$ cat config.mk
export PLATFORM = asap7
export DESIGN_NAME = fifo_drain_ctrl_flat
export DESIGN_NICKNAME = d
export VERILOG_FILES = /design/src/rtl/fifo_drain_if.sv /design/src/rtl/fifo_drain_ctrl.sv /design/src/flat_wrapper.sv
export SDC_FILE = /design/constraint.sdc
export NUM_CORES = 1
export LEC_CHECK = 0
export ABC_AREA = 1
export BUFFER_PORTS_ARGS = -buffer_cell BUFx2_ASAP7_75t_R
export CAP_MARGIN = 30
export CELL_PAD_IN_SITES_DETAIL_PLACEMENT = 0
export CELL_PAD_IN_SITES_GLOBAL_PLACEMENT = 1
export CORE_UTILIZATION = 30
export CORNER = BC
export CTS_CLUSTER_SIZE = 28
export DETAILED_ROUTE_END_ITERATION = 10
export PLACE_DENSITY = 0.71
export SYNTH_ARGS = -nofsm -noshare
export SYNTH_HDL_FRONTEND = slang
export SYNTH_SLANG_ARGS = --single-unit
$ cat constraint.sdc
# times in ps, capacitances in fF
create_clock -name clk -period 220 [get_ports clk]
set_input_delay 33 -clock clk [delete_from_list [all_inputs] [get_ports clk]]
set_output_delay 33 -clock clk [all_outputs]
set_load 0.5 [all_outputs]
$ cat src/rtl/fifo_drain_if.sv
// Handshake bundle between the drain controller, the FIFO read port and the downstream stream.
// master = drain controller side, slave = FIFO/consumer side.
interface fifo_drain_if #(
   parameter int FIFO_WIDTH = 16
);
   logic [FIFO_WIDTH-1:0] fifo_data_out;
   logic                  fifo_empty;
   logic                  fifo_underflow;
   logic                  fifo_rd_en;
   logic [FIFO_WIDTH-1:0] m_data;
   logic                  m_valid;
   logic                  m_ready;

   modport master (
      input  fifo_data_out, fifo_empty, fifo_underflow, m_ready,
      output fifo_rd_en, m_data, m_valid
   );

   modport slave (
      output fifo_data_out, fifo_empty, fifo_underflow, m_ready,
      input  fifo_rd_en, m_data, m_valid
   );
endinterface

$ cat src/rtl/fifo_drain_ctrl.sv
// Read-side engine for a synchronous FIFO: absorbs the one-cycle read latency with a
// 2-entry skid buffer and re-presents the words as a valid/ready stream.
module fifo_drain_ctrl #(
   parameter int FIFO_WIDTH = 16,
   parameter int CNT_WIDTH  = 16
) (
   input  logic                 clk,
   input  logic                 rst_n,
   input  logic                 enable,
   fifo_drain_if.master         bus,
   output logic                 busy,
   output logic [CNT_WIDTH-1:0] words_out,
   output logic                 underflow_err
);

   typedef enum logic [1:0] {
      IDLE = 2'd0,
      RUN  = 2'd1,
      STOP = 2'd2
   } state_t;

   state_t                state_q, state_d;
   logic                  in_flight_q;
   logic [1:0]            entries_q, entries_d;
   logic [FIFO_WIDTH-1:0] buf_q [2];
   logic [FIFO_WIDTH-1:0] buf_d [2];
   logic [CNT_WIDTH-1:0]  words_out_q;
   logic                  underflow_err_q;

   logic                  pop;
   logic                  rd_en;
   logic [1:0]            occ_after_pop;

   // Control: next state and read request.
   // NOTE: every always_comb output gets a default first so no path can infer a latch.
   always_comb begin
      state_d       = state_q;
      rd_en         = 1'b0;
      pop           = (entries_q != 2'd0) && bus.m_ready;
      occ_after_pop = entries_q + {1'b0, in_flight_q} - {1'b0, pop};
      case (state_q)
         IDLE: begin
            if (enable) state_d = RUN;
         end
         RUN: begin
            if (!enable) state_d = STOP;
            // Only read when the word is guaranteed a free buffer slot on arrival.
            rd_en = !bus.fifo_empty && (occ_after_pop < 2'd2);
         end
         STOP: begin
            if (enable)                                  state_d = RUN;
            else if (!in_flight_q && entries_q == 2'd0)  state_d = IDLE;
         end
         default: state_d = IDLE;
      endcase
   end

   // Skid buffer: slot 0 is the head; a pop shifts slot 1 down before the capture lands.
   always_comb begin
      buf_d     = buf_q;
      entries_d = entries_q;
      if (pop) begin
         buf_d[0]  = buf_q[1];
         entries_d = entries_q - 2'd1;
      end
      if (in_flight_q) begin
         if (entries_d == 2'd0) buf_d[0] = bus.fifo_data_out;
         else                   buf_d[1] = bus.fifo_data_out;
         entries_d = entries_d + 2'd1;
      end
   end

   always_ff @(posedge clk or negedge rst_n) begin
      if (!rst_n) begin
         state_q         <= IDLE;
         in_flight_q     <= 1'b0;
         entries_q       <= 2'd0;
         words_out_q     <= '0;
         underflow_err_q <= 1'b0;
      end else begin
         state_q         <= state_d;
         in_flight_q     <= rd_en;
         entries_q       <= entries_d;
         underflow_err_q <= underflow_err_q | bus.fifo_underflow;
         if (pop) words_out_q <= words_out_q + CNT_WIDTH'(1);
      end
   end

   // NOTE: buffer storage is left unreset on purpose; m_data is masked by entries_q,
   // so stale contents are never visible.
   always_ff @(posedge clk) begin
      buf_q <= buf_d;
   end

   assign bus.fifo_rd_en = rd_en;
   assign bus.m_valid    = (entries_q != 2'd0);
   assign bus.m_data     = (entries_q != 2'd0) ? buf_q[0] : '0;
   assign busy           = (state_q != IDLE);
   assign words_out      = words_out_q;
   assign underflow_err  = underflow_err_q;

   a_no_overflow: assert property (@(posedge clk) disable iff (!rst_n)
      !(in_flight_q && !pop && entries_q == 2'd2));

endmodule

$ cat src/flat_wrapper.sv
// flat-port wrapper written by rule: the top's interface ports become plain ports
module fifo_drain_ctrl_flat 
#(
   parameter int FIFO_WIDTH = 16,
   parameter int CNT_WIDTH  = 16
)
  (clk, rst_n, enable, busy, words_out, underflow_err, bus_fifo_data_out, bus_fifo_empty, bus_fifo_underflow, bus_m_ready, bus_fifo_rd_en, bus_m_data, bus_m_valid);
  fifo_drain_if #(.FIFO_WIDTH(FIFO_WIDTH)) bus_i ();
  input  logic clk;
  input  logic rst_n;
  input  logic enable;
  output logic busy;
  output logic [CNT_WIDTH-1:0] words_out;
  output logic underflow_err;
  input wire logic [$bits(bus_i.fifo_data_out)-1:0] bus_fifo_data_out;
  input wire logic [$bits(bus_i.fifo_empty)-1:0] bus_fifo_empty;
  input wire logic [$bits(bus_i.fifo_underflow)-1:0] bus_fifo_underflow;
  input wire logic [$bits(bus_i.m_ready)-1:0] bus_m_ready;
  output wire logic [$bits(bus_i.fifo_rd_en)-1:0] bus_fifo_rd_en;
  output wire logic [$bits(bus_i.m_data)-1:0] bus_m_data;
  output wire logic [$bits(bus_i.m_valid)-1:0] bus_m_valid;
  assign bus_i.fifo_data_out = bus_fifo_data_out;
  assign bus_i.fifo_empty = bus_fifo_empty;
  assign bus_i.fifo_underflow = bus_fifo_underflow;
  assign bus_i.m_ready = bus_m_ready;
  assign bus_fifo_rd_en = bus_i.fifo_rd_en;
  assign bus_m_data = bus_i.m_data;
  assign bus_m_valid = bus_i.m_valid;
  fifo_drain_ctrl #(.FIFO_WIDTH(FIFO_WIDTH), .CNT_WIDTH(CNT_WIDTH)) u_core (.clk(clk), .rst_n(rst_n), .enable(enable), .bus(bus_i), .busy(busy), .words_out(words_out), .underflow_err(underflow_err));
endmodule
==> results by group <==
Status
  • Outcome: finished, violations left
  • Failing checks: setup timing

Yosys
  • Cells after Synth: around 300
  • Syn Area/Cell: 0.129 um2
  • Register area share after synthesis: 0.455
  • Syn. warnings: 1
  • Synth top area cells: DFFHQNx1, DFFASRHQNx1, NOR2x1, INVx1, OAI21x1
  • Share of the synthesized area in the top cell type: 0.241
  • Most numerous cell in the Yosys netlist: NOR2x1
  • FFs w/ async S/R, synth: 0.407
  • Synthesized area: roughly 39 um2
  • Synth cell types: 25
  • Most common library cells after synthesis: NOR2x1, INVx1, DFFHQNx1
  • Primary FF master, synth: DFFHQNx1
  • Biggest area consumer among synthesized cells: DFFHQNx1
  • #FFs+latches synth: between 50 and 60

Clocking
  • Bufs on Longest Clock Path: 2
  • Clk sinks: 54
  • CTS tree: built
  • CTS clk-pin slew, worst paths: 23 ps
  • Number of H-tree levels: 2
  • TritonCTS Buffers: 5
  • Clock latency on the worst-skew pair: about 45 ps
  • Root buffer cell: BUFx4

Detailed routing
  • Drt first pass iters: 4
  • Drt drc: 0
  • Final WL: about 670 um
  • Max Used Layer: M5
  • Total number of vias: between 2000 and 2500
  • 1st-iter DRT viols: 52
  • WL M2: 282 um
  • Vias per inst: 5.30
  • M4 routed WL: ~63 um
  • M3 routed WL: between 200 and 300 um
  • Antenna-violating nets left: 0
  • Wire per inst: ~1.4 um

Timing
  • Final WS setup: -0.125 ps
  • Final Hold Vio Count: 0
  • Fin. max-slew vios: 0
  • RSZ-0062 raised after global routing: yes
  • Crit share post-route: 1.00
  • Final setup vio count: 1
  • F_max: around 4500 MHz
  • Worst-margin pin slew: between 70 and 80 ps
  • Normalized max-slew margin: 0.771
  • Final Critical Period: 220 ps
  • Setup Skew: 3.53 ps

Floorplanning
  • Die area: 179 um2
  • Core ar.: roughly 130 um2
  • FP Rows: roughly 40
  • Die Y: 13.4 um
  • Top Ports: a little under 60
  • Initial Utilization: 0.309
  • Die width: 13.4 um

Placed design
  • Dpl cells: ~460
  • Post-DP HPWL: between 500 and 600 um
  • IO Port Bufs: 57
  • Dpl ws: roughly 30 ps
  • GPL Wtd Cong: approximately 0.51
  • Area after DPL: between 40 and 50 um2

Worst setup path
  • Crit path max fanout: 5
  • RR Startpoint: u_core.entries_q[1]
  • Reg2reg path depth: 7
  • Worst EP required: roughly 190 ps
  • Crit. End Element: primary output
  • RR Endpoint: u_core.words_out[10]
  • R2r setup slk: about 19 ps
  • Crit path DAT: approximately 190 ps
  • Critical path launch point type: register
  • Type of the worst setup path: reg2out

Cells and area
  • Layout Nets: 409
  • Fill cells: 661
  • Post-Layout Cell Count: 470
  • Sequential cell area: approximately 18 um2
  • Layout cell share with drive strength beyond 1: 0.263
  • Layout area overhead: 22.8%
  • Cell area after layout: 47.6 um2
  • Antenna Cells: 0
  • Multi-input combinational cell area: roughly 18 um2

Power
  • Leak: 25.2 nW
  • Max VDD drop: approximately 0.0075 V
  • PwrDens: between 30000 and 40000 nW/um2

GRT
  • Number of global-route vias before repair: 2466
  • Global route overflow: 0
  • Pin count of the biggest net entering global routing: 33
  • Gr usage total: 0.0479
  • First-pass GRT wire length: around 1100 um

Job
  • Max_cap viols: 0

Worst hold path
  • Hold Crit Class: in2async
## cell families (layout without fill, tap and decap cells)
logic type | count (synthesis) | in the layout | synth area share
AOI/OAI and AO/OA | 46 | 46 | 0.124
DFF | 54 | 54 | 0.455
xor gates and xnor gates | 11 | 11 | 0.0455
other | 1 | 22 | 0.00113
buffers and inverters | 68 | 134 | 0.0857
and+or+nand+nor | 121 | 121 | 0.289
## cell type report
| type | count | share of cell area |
|---|---|---|
| tie | 22 | 0.0202 |
| timing repair buffer | 68 | 0.108 |
| tap | 82 | 0.0502 |
| sequential | 54 | 0.371 |
| multi-input combinational | 178 | 0.373 |
| clock inverter | 1 | 0.00153 |
| inverter | 58 | 0.0536 |
| clock buffer | 7 | 0.0223 |
## where the power goes
group / switching, mW / internal (mW) / leakage, nW
clock: 0.120 / 0.129 / 0.973
combinational: 0.353 / 0.341 / 16.7
sequential: 0.110 / 0.612 / 7.58
## timing repair
action,4_1_cts,5_1_grt
hold buffers,4,0
setup endpoints to repair,17,17
setup buffers,1,1
hold endpoints to repair,25,0
pin swaps,0,0
resized for setup,2,0
## worst max-delay path: stages, from the launching register on
cell         delay, ps
DFFASRHQNx1         59
OA21x2              24
OR2x2               19
OAI22x1             13
NOR3x1              14
BUFx3               15
## worst max path at each step
stage / slack, ps / startpoint / cells after the start / to
floorplan: 42 / u_core.entries_q[0] / 6 / u_core.words_out[10]
global placement: 35 / u_core.entries_q[0] / 6 / u_core.words_out[10]
detailed placement: 30 / u_core.entries_q[0] / 6 / u_core.words_out[10]
global route: -7 / u_core.entries_q[0] / 5 / bus_fifo_rd_en
finish: -0.1 / u_core.entries_q[0] / 5 / bus_fifo_rd_en
CTS: -1 / u_core.entries_q[0] / 5 / bus_fifo_rd_en
## flip-flops by register name (all words and copies together), names as in the netlist
register,flops
u_core.words_out,16
u_core.underflow_err,1
u_core.buf_q,32
u_core.state_q,2
u_core.entries_q,2
u_core.in_flight_q,1
## metal layers
metal  global-route usage  up-vias
M1                      -     1058
M2                  0.107     1308
M3                 0.0885       96
M4                 0.0252       27
M5                 0.0161        0
M6                      0        0
M7                      0        -
## stage by stage
stage | setup TNS (ps) | util | power (mW) | hold WS [ps]
final | -0.125 | 0.379 | 1.66 | 7.83
after global routing | -6.87 | 0.379 | 1.74 | 7.89
after CTS | -1.39 | 0.379 | 1.68 | 7.22
after detailed placement | 0 | 0.366 | 1.42 | 36.2
after global placement | 0 | 0.366 | 1.42 | 36.0
after floorplan | 0 | - | 1.26 | 16.1
## cells in the final DEF (no fill, tap or decap), drive strengths merged
cell type,synthesis,layout
OR4,1,1
NAND3,1,1
AOI21,4,4
AND2,1,1
DFFASRHQN,22,22
OAI21,17,17
AND4,1,1
BUF,10,75
NAND2,15,15
AO21,18,18
OAI22,1,1
DFFHQN,32,32
TIEHI,1,22
OA21,5,5
NOR2,78,78
INV,58,59
NOR3,3,3
AND3,19,19
OR2,2,2
OA211,1,1
XOR2,11,11
(Power assumes the default switching activity.)
